==> src/rtl/npu_pkg.sv <==
// -----------------------------------------------------------------------------
// npu_pkg
// Shared definitions for the systolic-array NPU.
//   NPU_DATA_WIDTH : default operand / result width (two's-complement).
//   NPU_ACC_WIDTH  : default accumulator width; 8 guard bits above a full
//                    product so long dot products do not wrap in practice.
//   relu_sat()     : ReLU followed by saturation to the largest positive
//                    DATA_WIDTH value. Also used by array-level
//                    post-processing, so it works on the default widths.
// -----------------------------------------------------------------------------
package npu_pkg;

    localparam int NPU_DATA_WIDTH = 16;
    localparam int NPU_ACC_WIDTH  = 2 * NPU_DATA_WIDTH + 8;

    // Negative values clamp to zero. Positive values with any bit set at or
    // above the DATA_WIDTH sign position exceed the largest positive result,
    // so they clamp to 2^(DATA_WIDTH-1)-1.
    function automatic logic [NPU_DATA_WIDTH-1:0] relu_sat(
        input logic signed [NPU_ACC_WIDTH-1:0] acc
    );
        logic [NPU_DATA_WIDTH-1:0] act;
        if (acc[NPU_ACC_WIDTH-1]) begin
            act = {NPU_DATA_WIDTH{1'b0}};
        end else if (|acc[NPU_ACC_WIDTH-2:NPU_DATA_WIDTH-1]) begin
            act = {1'b0, {(NPU_DATA_WIDTH-1){1'b1}}};
        end else begin
            act = acc[NPU_DATA_WIDTH-1:0];
        end
        return act;
    endfunction

endpackage

==> src/rtl/pe.sv <==
// -----------------------------------------------------------------------------
// pe
// Processing element of the systolic array. Forwards the A/B operands and
// their valid flag east/south through one register stage, accumulates the
// signed product of valid operand pairs into a wide wrapping accumulator and
// presents the accumulator through a registered ReLU + saturation stage.
//
// Ports
//   clk       in  1   rising-edge clock
//   rst       in  1   asynchronous active-low reset
//   a_in      in  DW  signed A operand from the west neighbour
//   b_in      in  DW  signed B operand from the north neighbour
//   valid_in  in  1   qualifies a_in/b_in for accumulation
//   a_out     out DW  a_in delayed one cycle (to east)
//   b_out     out DW  b_in delayed one cycle (to south)
//   result    out DW  ReLU/saturated accumulator, registered
//   valid_out out 1   valid_in delayed one cycle (not aligned with result)
//
// The accumulator is cleared only by reset; a new tile computation needs a
// reset pulse.
// -----------------------------------------------------------------------------
module pe
    import npu_pkg::*;
#(
    parameter int DATA_WIDTH = NPU_DATA_WIDTH,
    parameter int ACC_WIDTH  = NPU_ACC_WIDTH
) (
    input  logic                  clk,
    input  logic                  rst,
    input  logic [DATA_WIDTH-1:0] a_in,
    input  logic [DATA_WIDTH-1:0] b_in,
    input  logic                  valid_in,
    output logic [DATA_WIDTH-1:0] a_out,
    output logic [DATA_WIDTH-1:0] b_out,
    output logic [DATA_WIDTH-1:0] result,
    output logic                  valid_out
);

    localparam int PROD_WIDTH = 2 * DATA_WIDTH;

    logic signed [PROD_WIDTH-1:0] w_a_ext;
    logic signed [PROD_WIDTH-1:0] w_b_ext;
    logic signed [PROD_WIDTH-1:0] w_prod;
    logic signed [ACC_WIDTH-1:0]  w_prod_ext;
    logic        [DATA_WIDTH-1:0] w_act;

    logic signed [ACC_WIDTH-1:0]  r_acc;
    logic        [DATA_WIDTH-1:0] r_a;
    logic        [DATA_WIDTH-1:0] r_b;
    logic                         r_valid;
    logic        [DATA_WIDTH-1:0] r_result;

    // Operands are widened to the full product width before multiplying so
    // the product is exact and the multiply is purely self-sized.
    assign w_a_ext    = {{DATA_WIDTH{a_in[DATA_WIDTH-1]}}, a_in};
    assign w_b_ext    = {{DATA_WIDTH{b_in[DATA_WIDTH-1]}}, b_in};
    assign w_prod     = w_a_ext * w_b_ext;
    assign w_prod_ext = ACC_WIDTH'(w_prod);

    // With the default widths the shared package helper is reused; any other
    // width pair gets an equivalent width-generic implementation.
    generate
        if ((DATA_WIDTH == NPU_DATA_WIDTH) && (ACC_WIDTH == NPU_ACC_WIDTH)) begin : g_act_pkg
            assign w_act = relu_sat(r_acc);
        end else begin : g_act_generic
            // ReLU then clamp to the largest positive DATA_WIDTH value.
            always_comb begin
                w_act = {DATA_WIDTH{1'b0}};
                if (r_acc[ACC_WIDTH-1]) begin
                    w_act = {DATA_WIDTH{1'b0}};
                end else if (|r_acc[ACC_WIDTH-2:DATA_WIDTH-1]) begin
                    w_act = {1'b0, {(DATA_WIDTH-1){1'b1}}};
                end else begin
                    w_act = r_acc[DATA_WIDTH-1:0];
                end
            end
        end
    endgenerate

    // Operand/valid forwarding: unconditional one-cycle delay.
    always_ff @(posedge clk or negedge rst) begin
        if (!rst) begin
            r_a     <= {DATA_WIDTH{1'b0}};
            r_b     <= {DATA_WIDTH{1'b0}};
            r_valid <= 1'b0;
        end else begin
            r_a     <= a_in;
            r_b     <= b_in;
            r_valid <= valid_in;
        end
    end

    // Accumulator: adds the product on valid cycles, wraps on overflow.
    always_ff @(posedge clk or negedge rst) begin
        if (!rst) begin
            r_acc <= {ACC_WIDTH{1'b0}};
        end else if (valid_in) begin
            r_acc <= r_acc + w_prod_ext;
        end else begin
            r_acc <= r_acc;
        end
    end

    // Result register: samples the activation of the current accumulator
    // every cycle, giving two cycles from operand sample to result.
    always_ff @(posedge clk or negedge rst) begin
        if (!rst) begin
            r_result <= {DATA_WIDTH{1'b0}};
        end else begin
            r_result <= w_act;
        end
    end

    assign a_out     = r_a;
    assign b_out     = r_b;
    assign valid_out = r_valid;
    assign result    = r_result;

endmodule

==> config.mk <==
export PLATFORM = ihp-sg13g2
export DESIGN_NAME = pe
export DESIGN_NICKNAME = d
export VERILOG_FILES = /design/src/rtl/npu_pkg.sv /design/src/rtl/pe.sv
export SDC_FILE = /design/constraint.sdc
export NUM_CORES = 1
export LEC_CHECK = 0
export ABC_AREA = 1
export CELL_PAD_IN_SITES_DETAIL_PLACEMENT = 0
export CELL_PAD_IN_SITES_GLOBAL_PLACEMENT = 2
export CORE_UTILIZATION = 44
export CTS_CLUSTER_DIAMETER = 50
export DETAILED_ROUTE_END_ITERATION = 7
export DONT_BUFFER_PORTS = 1
export GPL_ROUTABILITY_DRIVEN = 0
export PLACE_DENSITY = 0.95
export SLEW_MARGIN = 20
export SYNTH_ARGS = -nofsm -noshare
export SYNTH_HDL_FRONTEND = slang
export SYNTH_SLANG_ARGS = --single-unit
==> constraint.sdc <==
create_clock -name clk -period 9 [get_ports clk]
set_input_delay 1.8 -clock clk [delete_from_list [all_inputs] [get_ports clk]]
set_output_delay 1.8 -clock clk [all_outputs]
set_load 0.02 [all_outputs]
==> ihp-sg13g2_excerpts/config.mk <==
# From ihp-sg13g2/config.mk (excerpt)
# A value set with ?= is a default, which the design's own settings replace.
export DONT_USE_CELLS += \
sg13g2_lgcp_1 \
sg13g2_sighold \
sg13g2_slgcp_1 \
sg13g2_dfrbp_2
export CORE_MARGIN ?= 17.5
export PLACE_DENSITY ?= 0.65
export MIN_ROUTING_LAYER    ?= Metal2
export MAX_ROUTING_LAYER    ?= Metal5
==> ihp-sg13g2_excerpts/tech.lef <==
# From ihp-sg13g2/lef/sg13g2_tech.lef (excerpt)
LAYER Metal2
  TYPE ROUTING ;
  DIRECTION VERTICAL ;
  PITCH 0.48 ;
  WIDTH 0.20 ;
END Metal2
LAYER Metal3
  TYPE ROUTING ;
  DIRECTION HORIZONTAL ;
  PITCH 0.42 ;
  WIDTH 0.20 ;
END Metal3
LAYER Metal4
  TYPE ROUTING ;
  DIRECTION VERTICAL ;
  PITCH 0.48 ;
  WIDTH 0.20 ;
END Metal4
LAYER Metal5
  TYPE ROUTING ;
  DIRECTION HORIZONTAL ;
  PITCH 0.42 ;
  WIDTH 0.20 ;
END Metal5
# From ihp-sg13g2/lef/sg13g2_stdcell.lef (excerpt)
SITE CoreSite
  CLASS CORE ;
  SIZE 0.48 BY 3.78 ;
END CoreSite
==> ihp-sg13g2_excerpts/setRC.tcl <==
# From ihp-sg13g2/setRC.tcl (excerpt)
# kohm/um and pF/um, for estimates until the routed wires are extracted.
set_layer_rc -layer Metal2 -resistance 2.53519E-03 -capacitance 1.69121E-04
set_layer_rc -layer Metal3 -resistance 1.54329E-03 -capacitance 1.82832E-04
set_layer_rc -layer Metal4 -resistance 6.31424E-04 -capacitance 1.66454E-04
set_layer_rc -layer Metal5 -resistance 6.84051E-04 -capacitance 8.57431E-05
set_wire_rc -signal -resistance 2.07259E-03 -capacitance 1.73072E-04
set_wire_rc -clock -resistance 2.48603E-03 -capacitance 1.44812E-04
==> ihp-sg13g2_excerpts/cells.lib <==
/* Parts of the Liberty data used for synthesis and timing (excerpt, values as in the source).
   Cells: for some kinds of gate, the type with the most instances after synthesis of run 1. It also
   covers part of the worst setup path after synthesis of run 1. Delay tables are given for some
   arcs of that path, cut to the rows and columns near its slews and loads. Of an arc's conditions,
   only those that set its delay on the path are kept. Other cells, attributes and tables are
   omitted. */
/* ihp-sg13g2/lib/sg13g2_stdcell_typ_1p20V_25C.lib */
library (sg13g2_stdcell_typ_1p20V_25C) {
  delay_model : table_lookup;
  capacitive_load_unit (1,pf);
  leakage_power_unit : "1pW";
  time_unit : "1ns";
  voltage_unit : "1V";
  input_threshold_pct_fall : 50;
  input_threshold_pct_rise : 50;
  nom_temperature : 25;
  nom_voltage : 1.2;
  output_threshold_pct_fall : 50;
  output_threshold_pct_rise : 50;
  slew_lower_threshold_pct_fall : 20;
  slew_lower_threshold_pct_rise : 20;
  slew_upper_threshold_pct_fall : 80;
  slew_upper_threshold_pct_rise : 80;
  operating_conditions (sg13g2_stdcell_typ_1p20V_25C) {
    process : 1;
    temperature : 25;
    voltage : 1.2;
  }
  lu_table_template (TIMING_DELAY_7x7ds1) {
    variable_1 : input_net_transition;
    variable_2 : total_output_net_capacitance;
  }
  cell (sg13g2_buf_4) {
    area : 14.5152;
    pin (X) {
      direction : "output";
      function : "A";
      timing () {
        related_pin : "A";
        timing_sense : positive_unate;
        timing_type : combinational;
        cell_fall (TIMING_DELAY_7x7ds1) {
          index_1 ("0.0186, 0.0966");
          index_2 ("0.001, 0.0936");
          values ( \
            "0.0624446, 0.126646", \
            "0.0998451, 0.165055" \
          );
        }
      }
    }
    pin (A) {
      direction : "input";
      capacitance : 0.00370215;
      rise_capacitance : 0.0038592;
      fall_capacitance : 0.00354511;
    }
  }
  cell (sg13g2_inv_1) {
    area : 5.4432;
    cell_leakage_power : 63.0032;
    pin (Y) {
      direction : "output";
      function : "!(A)";
    }
    pin (A) {
      direction : "input";
      capacitance : 0.00286745;
      rise_capacitance : 0.0029192;
      fall_capacitance : 0.00281571;
    }
  }
  cell (sg13g2_nand2_1) {
    area : 7.2576;
    cell_leakage_power : 81.2456;
    pin (Y) {
      direction : "output";
      function : "!(A*B)";
    }
    pin (A) {
      direction : "input";
      capacitance : 0.00288593;
      rise_capacitance : 0.00292764;
      fall_capacitance : 0.00284422;
    }
    pin (B) {
      direction : "input";
      capacitance : 0.00297812;
      rise_capacitance : 0.00309603;
      fall_capacitance : 0.0028602;
    }
  }
  cell (sg13g2_nand2_2) {
    area : 10.8864;
    pin (Y) {
      direction : "output";
      function : "!(A*B)";
      timing () {
        related_pin : "A";
        timing_sense : negative_unate;
        timing_type : combinational;
        cell_fall (TIMING_DELAY_7x7ds1) {
          index_1 ("0.0966, 0.174");
          index_2 ("0.001, 0.0468, 0.078");
          values ( \
            "0.0486642, 0.169885, 0.237191", \
            "0.0604594, 0.205843, 0.277278" \
          );
        }
      }
    }
    pin (A) {
      direction : "input";
      capacitance : 0.00559162;
      rise_capacitance : 0.00568422;
      fall_capacitance : 0.00549903;
    }
    pin (B) {
      direction : "input";
      capacitance : 0.00571313;
      rise_capacitance : 0.00595231;
      fall_capacitance : 0.00547395;
    }
  }
  cell (sg13g2_o21ai_1) {
    area : 9.072;
    pin (Y) {
      direction : "output";
      function : "!((A1+A2)*B1)";
      timing () {
        related_pin : "A2";
        timing_sense : negative_unate;
        timing_type : combinational;
        cell_rise (TIMING_DELAY_7x7ds1) {
          index_1 ("0.0186, 0.0966, 0.174");
          index_2 ("0.001, 0.0234, 0.039");
          values ( \
            "0.0584838, 0.216364, 0.323736", \
            "0.0878974, 0.251992, 0.359716", \
            "0.108542, 0.286795, 0.394957" \
          );
        }
      }
    }
    pin (A1) {
      direction : "input";
      capacitance : 0.00337155;
      rise_capacitance : 0.00346418;
      fall_capacitance : 0.00327892;
    }
    pin (A2) {
      direction : "input";
      capacitance : 0.0033406;
      rise_capacitance : 0.00352754;
      fall_capacitance : 0.00315366;
    }
    pin (B1) {
      direction : "input";
      capacitance : 0.00320963;
      rise_capacitance : 0.00329962;
      fall_capacitance : 0.00311964;
    }
  }
  cell (sg13g2_xnor2_1) {
    area : 14.5152;
    cell_leakage_power : 194.767;
    pin (Y) {
      direction : "output";
      function : "!(A^B)";
      timing () {
        related_pin : "A";
        timing_sense : positive_unate;
        timing_type : combinational;
        when : "B";
        cell_fall (TIMING_DELAY_7x7ds1) {
          index_1 ("0.0186, 0.0966");
          index_2 ("0.001, 0.0234");
          values ( \
            "0.071193, 0.16795", \
            "0.106734, 0.203694" \
          );
        }
      }
    }
    pin (A) {
      direction : "input";
      capacitance : 0.00562179;
      rise_capacitance : 0.00565498;
      fall_capacitance : 0.0055886;
    }
    pin (B) {
      direction : "input";
      capacitance : 0.00508831;
      rise_capacitance : 0.00510961;
      fall_capacitance : 0.00506701;
    }
  }
}
Use of the excerpt's cells after synthesis of run 1.
Instances and area: nand2_1 (number 441, total area 3200.6 sq um); xnor2_1 (number 431, total area 6256.1 sq um); inv_1 (number 267, total area 1453.3 sq um); nand2_2 (number 99, total area 1077.8 sq um); o21ai_1 (number 66, total area 598.8 sq um); buf_4 (number 27, total area 391.9 sq um); other types (31) (number 1415, total area 18248.7 sq um); all cells (number 2746, total area 31227.1 sq um).

Slew, load and delay along the worst setup path after synthesis of run 1. OpenSTA, ideal clock, no wires.

Kind: input to register. Arrival at the input port: 1.8000 ns.

Arcs: buf_16 (pins A -> X, edges rise -> rise, input transition 0.0000 ns, fanout 8, load capacitance 0.0502 pF, cell delay 0.0567 ns, output arrival 1.8567 ns); nand2_2 (pins B -> Y, edges rise -> fall, input transition 0.0256 ns, fanout 3, load capacitance 0.0140 pF, cell delay 0.0643 ns, output arrival 1.9210 ns); xnor2_1 (pins A -> Y, edges fall -> fall, input transition 0.0540 ns, fanout 1, load capacitance 0.0051 pF, cell delay 0.1049 ns, output arrival 2.0259 ns); xnor2_1 (pins B -> Y, edges fall -> rise, input transition 0.0529 ns, fanout 2, load capacitance 0.0081 pF, cell delay 0.1029 ns, output arrival 2.1288 ns); xnor2_1 (pins B -> Y, edges rise -> rise, input transition 0.1035 ns, fanout 3, load capacitance 0.0132 pF, cell delay 0.1546 ns, output arrival 2.2833 ns); xnor2_1 (pins B -> Y, edges rise -> rise, input transition 0.1457 ns, fanout 1, load capacitance 0.0057 pF, cell delay 0.1284 ns, output arrival 2.4117 ns); nand2b_2 (pins B -> Y, edges rise -> fall, input transition 0.0964 ns, fanout 1, load capacitance 0.0036 pF, cell delay 0.0553 ns, output arrival 2.4670 ns); buf_4 (pins A -> X, edges fall -> fall, input transition 0.0383 ns, fanout 5, load capacitance 0.0152 pF, cell delay 0.0818 ns, output arrival 2.5487 ns); nand3_1 (pins A -> Y, edges fall -> rise, input transition 0.0274 ns, fanout 1, load capacitance 0.0039 pF, cell delay 0.0367 ns, output arrival 2.5854 ns); buf_4 (pins A -> X, edges rise -> rise, input transition 0.0426 ns, fanout 4, load capacitance 0.0151 pF, cell delay 0.0952 ns, output arrival 2.6806 ns); nand2_2 (pins B -> Y, edges rise -> fall, input transition 0.0334 ns, fanout 2, load capacitance 0.0083 pF, cell delay 0.0544 ns, output arrival 2.7351 ns); nand2_2 (pins A -> Y, edges fall -> rise, input transition 0.0408 ns, fanout 2, load capacitance 0.0088 pF, cell delay 0.0381 ns, output arrival 2.7732 ns); [... 15 more ...]; nand2_2 (pins A -> Y, edges rise -> fall, input transition 0.0985 ns, fanout 2, load capacitance 0.0082 pF, cell delay 0.0682 ns, output arrival 4.0752 ns); o21ai_1 (pins A2 -> Y, edges fall -> rise, input transition 0.0506 ns, fanout 2, load capacitance 0.0108 pF, cell delay 0.1407 ns, output arrival 4.2159 ns); nand2_2 (pins A -> Y, edges rise -> fall, input transition 0.1439 ns, fanout 1, load capacitance 0.0032 pF, cell delay 0.0623 ns, output arrival 4.2782 ns); o21ai_1 (pins A2 -> Y, edges fall -> rise, input transition 0.0440 ns, fanout 2, load capacitance 0.0109 pF, cell delay 0.1389 ns, output arrival 4.4171 ns); nand2b_2 (pins B -> Y, edges rise -> fall, input transition 0.1446 ns, fanout 1, load capacitance 0.0032 pF, cell delay 0.0622 ns, output arrival 4.4794 ns); o21ai_1 (pins A2 -> Y, edges fall -> rise, input transition 0.0443 ns, fanout 2, load capacitance 0.0080 pF, cell delay 0.1182 ns, output arrival 4.5976 ns); nand4_1 (pins A -> Y, edges rise -> fall, input transition 0.1180 ns, fanout 2, load capacitance 0.0057 pF, cell delay 0.1282 ns, output arrival 4.7258 ns); nand3_1 (pins A -> Y, edges fall -> rise, input transition 0.1126 ns, fanout 2, load capacitance 0.0058 pF, cell delay 0.0707 ns, output arrival 4.7965 ns); nand2_1 (pins A -> Y, edges rise -> fall, input transition 0.0555 ns, fanout 1, load capacitance 0.0055 pF, cell delay 0.0616 ns, output arrival 4.8580 ns); nand2_2 (pins A -> Y, edges fall -> rise, input transition 0.0519 ns, fanout 1, load capacitance 0.0029 pF, cell delay 0.0316 ns, output arrival 4.8896 ns); nand3_1 (pins A -> Y, edges rise -> fall, input transition 0.0277 ns, fanout 1, load capacitance 0.0055 pF, cell delay 0.0746 ns, output arrival 4.9642 ns); nand2_2 (pins A -> Y, edges fall -> rise, input transition 0.0716 ns, fanout 1, load capacitance 0.0014 pF, cell delay 0.0338 ns, output arrival 4.9979 ns).

Arrival: 4.9979 ns. Required time: 8.8830 ns. Setup slack: 3.8851 ns.

==> run metrics, run 1 <==
Netlist cell types=37; Final Skew=0.0106 ns; most common cell after layout, fill and taps aside=nand2_1; post-CTS setup buffer count=0; WL/cell=22.2 um; max-fanout violation count=1; Post-Place Cells=2653; Rel. slew slack=62.2%; drt total wl=60100 um; HP Start=r_acc[0]; Non-Filler Instances=2704; family with the most delay on the worst path=simple AND/OR/NAND/NOR gates; H-tree level count=4; WP data arrival=5.54 ns; R2R Path Start=r_acc[3]; Setup crit end=r_acc[39]; Final TNS setup=0 ns; slack of the critical path=3.66 ns; grt total ovfl=0; top cell type by total area after synthesis=xnor2_1; Yosys warning total=1; GR Util All Layers=8.59%; outcome=finished with violations; largest cells by area after synthesis=xnor2_1 (20%), dfrbpq_1 (14%), xor2_1 (11%); CP Data Required Time=9.20 ns; Hold Vio Cnt, Final=0; initial antenna violation count=1; failing checks=max-fanout violations; Die H=301 um; hold buffer count at CTS=0; # DRC=0; RSZ-0062 raised after global routing=false; critical path buffer and inverter count=2; crit-path max cell delay=0.19 ns; Critical Path Fanout Max=7; total clock sinks=88; Worst setup EP type=flop; layout cell share with drive strength beyond 1=5.75%; clock latency on the worst-skew pair=0.31 ns; post-place setup slack=3.34 ns; Final Core Density=43.1%; clk root buf=buf_8; fin crit share=59.4%; number of global-route vias before repair=14700; Least-Margin Pin Slew=0.948 ns; die span in x=301 um; post-route ant nets=0; crit start category=primary input; Critical Path Stages=38; clock slew seen by the registers of the worst setup and hold paths=0.03 ns; most frequent cells in the layout=nand2_1 (441), xnor2_1 (431), inv_1 (275), a21oi_1 (261), nor2_1 (230); # setup viols final=0; io pins=84; Pre-antenna DRT Iters=4; Seq/Total Area, Yosys=13.8%; Worst path most repeated cell=nand2_2; CP Class=in2reg; number of well taps=0; fin. max-slew vios=0; Initial Utilization=44.4%; reg2reg setup slack=5.01 ns; post-DR vias/cell=5.71; fin nets=2707; row cnt=70; CORE AREA=0.0704 sq mm; post_cts resized=0; filler cell count=4576; CTS tree=done; hpwl dp=49200 um; FF+latch count, synth=88; input/output buffers=0; Critical path origin=b_in[15]; Syn Std Cell Area=0.0312 sq mm; TritonCTS Buffers=17; FF-to-FF End=r_acc[28]; via count=15400; Max Cap Viol=0; multi-input logic area=0.0234 sq mm; DRC violation total after the first TritonRoute iteration=642; Reg2Reg Depth=36; crit path time final=5.34 ns; Mapped Cells=2746; Avg Inst Size Synth=11.4 sq um; Yosys top cell area share=20.0%; CP max-delay cell=xnor2_1; first-pass GRT wire length=93600 um; Sequential Area=0.00431 sq mm; largest net degree at the start of global routing=89; max frequency=187 MHz; CTS Buffer Depth=2; Post-Syn Nets=2781; Hold Path Class=reg2reg; Layout Area Growth over Synthesis=-2.84%; full die area=0.0908 sq mm
## worst min-delay path by stage
stage | end | cells past startpoint
after floorplan | r_acc[0] | 1
after global placement | r_acc[0] | 1
after detailed placement | r_acc[0] | 1
after CTS | r_acc[0] | 1
after global routing | r_acc[0] | 1
final | r_acc[0] | 1
## Yosys cell counts (all sizes together)
cell      n
nand2b   97
or2       8
xnor2   431
nor4      4
a21o     40
nand4     5
dfrbpq   88
a21oi   265
nand3   111
nor2    235
tielo     1
xor2    228
nand3b    3
inv     282
buf     115
and3      1
a22oi    14
a221oi    2
nor3     17
nand2   540
o21ai    66
and2     62
nor2b   131
## routing by layer
layer / routed length (um) / up-vias / global-route usage (%)
Metal1: - / 8425 / -
Metal2: 31100 / 6830 / 19.8
Metal3: 28000 / 192 / 14.9
Metal4: 1050 / 2 / 0.0562
Metal5: 0 / - / 0
## metrics by stage
stage	hold WS (ns)	area [sq um]
2_1_floorplan	0.260	31200
3_3_place_gp	0.274	29400
4_1_cts	0.284	30200
5_1_grt	0.293	30300
3_5_place_dp	0.273	29400
6_report	0.281	30300
## cell families (layout without fill, tap and decap cells)
| family | Yosys count | count (layout) | share of synthesized area, % |
|---|---|---|---|
| simple gates | 1214 | 1214 | 32.3 |
| xor+xnor | 659 | 659 | 30.6 |
| buf+inv | 397 | 329 | 11.4 |
| compound gates | 387 | 387 | 11.9 |
| flops | 88 | 88 | 13.8 |
| other cells | 1 | 27 | 0.0232 |
## sequential cells by signal, indices dropped and copies added (netlist names)
signal and count:
r_acc 40, valid_out 1, b_out 16, result 15, a_out 16
## area by class of cell
class	count	share of cell area [%]
Sequential cell	88	14.2
Antenna cell	26	0.466
Multi-Input combinational cell	2260	77.0
Inverter	282	5.17
Timing Repair Buffer	22	0.526
Clock inverter	8	0.144
Tie cell	1	0.0239
Clock buffer	17	2.47
Power of run 1 is not shown: default switching activity piles up to over one toggle a cycle in this logic, so the estimate is an artifact.
==> inputs of run 2 (changes only) <==
--- a/config.mk
+++ b/config.mk
@@ -8,12 +8,12 @@
 export ABC_AREA = 1
 export CELL_PAD_IN_SITES_DETAIL_PLACEMENT = 0
 export CELL_PAD_IN_SITES_GLOBAL_PLACEMENT = 2
-export CORE_UTILIZATION = 44
+export CORE_UTILIZATION = 37
 export CTS_CLUSTER_DIAMETER = 50
 export DETAILED_ROUTE_END_ITERATION = 7
 export DONT_BUFFER_PORTS = 1
 export GPL_ROUTABILITY_DRIVEN = 0
-export PLACE_DENSITY = 0.95
+export PLACE_DENSITY = 0.92
 export SLEW_MARGIN = 20
 export SYNTH_ARGS = -nofsm -noshare
 export SYNTH_HDL_FRONTEND = slang
==> constraint.sdc (replaced) <==
create_clock -name clk -period 4.9 [get_ports clk]
set_input_delay 0.98 -clock clk [delete_from_list [all_inputs] [get_ports clk]]
set_output_delay 0.98 -clock clk [all_outputs]
set_load 0.02 [all_outputs]
==> run 2 against run 1 <==
The run still ends with max-fanout violations unresolved. Core utilization down 6.6 points. Critical path depth down 1. Sequential share of layout area about the same. Final area up 0.23%. Worst hold slack worse by 0.0038 ns. Clock skew up 0.0088 ns. Setup slack worse by 3.2 ns. Critical endpoint is now r_acc[28]. Largest cell class unchanged.
==> run metrics, run 2 (same netlist as run 1, synthesis figures left out) <==
outcome=finished with violations; failing checks=max-fanout violations; CTS tree=done; most common cell after layout, fill and taps aside=nand2_1; WHS Path Cells=1 (unchanged); WL Metal3=27600 um (-1.1%); GR Util All Layers=7.83% (-0.76 points); Reg2Reg Depth=37 (+2.8%); hold buffer count at CTS=0 (unchanged); clk root buf=buf_16; post-route ant nets=0 (unchanged); Rel. slew slack=52.5% (-9.7 points); number of global-route vias before repair=15100 (+2.6%); Hold Path Class=reg2reg; max-fanout violation count=1 (unchanged); Biggest register=r_acc; most frequent cells in the layout=nand2_1 (441), xnor2_1 (431), inv_1 (275), a21oi_1 (261), nor2_1 (230); max reg flops=40 (unchanged); Final Skew=0.0193 ns (+0.00875 ns); max frequency=225 MHz; post-CTS setup buffer count=0 (unchanged); DRC violation total after the first TritonRoute iteration=818 (+27%); hpwl dp=50700 um (+3.1%); input/output buffers=0 (unchanged); Initial Utilization=37.5% (-6.9 points); largest net degree at the start of global routing=89 (unchanged); fin. max-slew vios=0 (unchanged); Critical Path Fanout Max=18 (+11); number of well taps=0 (unchanged); CORE AREA=0.0833 sq mm (+18%); Least-Margin Pin Slew=1.19 ns (+0.243 ns); clock slew seen by the registers of the worst setup and hold paths=0.03 ns (about the same); layout cell share with drive strength beyond 1=5.89% (+0.14 points); crit path time final=4.45 ns; Layout Area Growth over Synthesis=-2.61%; via count=15500 (+0.14%); Pre-antenna DRT Iters=4 (unchanged); Hold Vio Cnt, Final=0 (unchanged); CP Class=in2reg; Metal4 WL post-DR=1580 um (+50%); CP Data Required Time=5.02 ns (-4.18 ns); Worst path most repeated cell=nand2_2; clock latency on the worst-skew pair=0.25 ns (-0.06 ns); WP data arrival=4.57 ns (-0.97 ns); drt total wl=62500 um (+4.1%); post_cts resized=0 (unchanged); Die H=326 um (+8.0%); full die area=0.106 sq mm (+17%); fin nets=2729 (+0.81%); Final TNS setup=0 ns (unchanged); initial antenna violation count=1 (unchanged); CP max-delay cell=nand3_1; Metal2 wire length=33200 um (+7.0%); grt total ovfl=0 (unchanged); io pins=84 (unchanged); row cnt=76 (+8.6%); Worst setup EP type=flop; Max Cap Viol=0 (unchanged); fin crit share=90.9%; TritonCTS Buffers=17 (unchanged); WL/cell=23.1 um (+4.1%); CTS Buffer Depth=2 (unchanged); crit-path max cell delay=0.18 ns (about the same); crit start category=primary input; post-DR vias/cell=5.72 (+0.14%); first-pass GRT wire length=98100 um (+4.8%); # DRC=0 (unchanged); # setup viols final=0 (unchanged); H-tree level count=4 (unchanged); total clock sinks=88 (unchanged); die span in x=326 um (+8.0%)
## run 2: final timing paths
| check | to | start | slack, ns |
|---|---|---|---|
| worst max-delay path | r_acc[28] | b_in[4] | 0.45 |
| worst min-delay path | r_acc[0] | r_acc[0] | 0.28 |
| worst max register to register | r_acc[28] | r_acc[3] | 1.04 |
| worst min register to register | r_acc[0] | r_acc[0] | 0.28 |
| max in group asynchronous | a_out[4] | rst | 3.96 |
| min in group asynchronous | a_out[14] | rst | 0.86 |
## run 2: layout make-up
cell class | instances | area (sq um)
fillers | 5629 | 52900
multi-input cells | 2260 | 23400
flip-flops and latches | 88 | 4310
inverters | 282 | 1570
clock buffers | 17 | 771
repair buffers | 44 | 328
clock inverters | 8 | 43.5
diodes | 4 | 21.8
tie cells | 1 | 7.26
## run 2: per-stage QoR
| stage | util, % | hold WS, ns | std cells | worst slack [ns] | instance area [sq um] |
|---|---|---|---|---|---|
| floorplan | - | 0.260 | 2746 | 0.605 | 31200 |
| global placement | 35.4 | 0.276 | 2662 | 0.153 | 29500 |
| detailed placement | 35.4 | 0.272 | 2662 | 0.0719 | 29500 |
| CTS | 36.4 | 0.280 | 2687 | 0.339 | 30300 |
| global route | 36.5 | 0.302 | 2700 | -0.0103 | 30400 |
| finish | 36.5 | 0.278 | 2704 | 0.447 | 30400 |
## run 2: per-layer routing
layer / vias to the layer above / track usage (%) / part of all wire (%)
Metal4: 3 / 0.0642 / 2.5
Metal1: 8431 / - / -
Metal2: 6791 / 19.2 / 53
Metal3: 245 / 12.7 / 44
Metal5: - / 0 / 0.080
## run 2: worst max-delay path, delay by kind of cell
kind	cells	cell delay (ns)
compound gates	7	0.83
xor+xnor	5	0.76
simple gates	20	1.63
buf+inv	5	0.34
Power of run 2 is left out for the same reason.
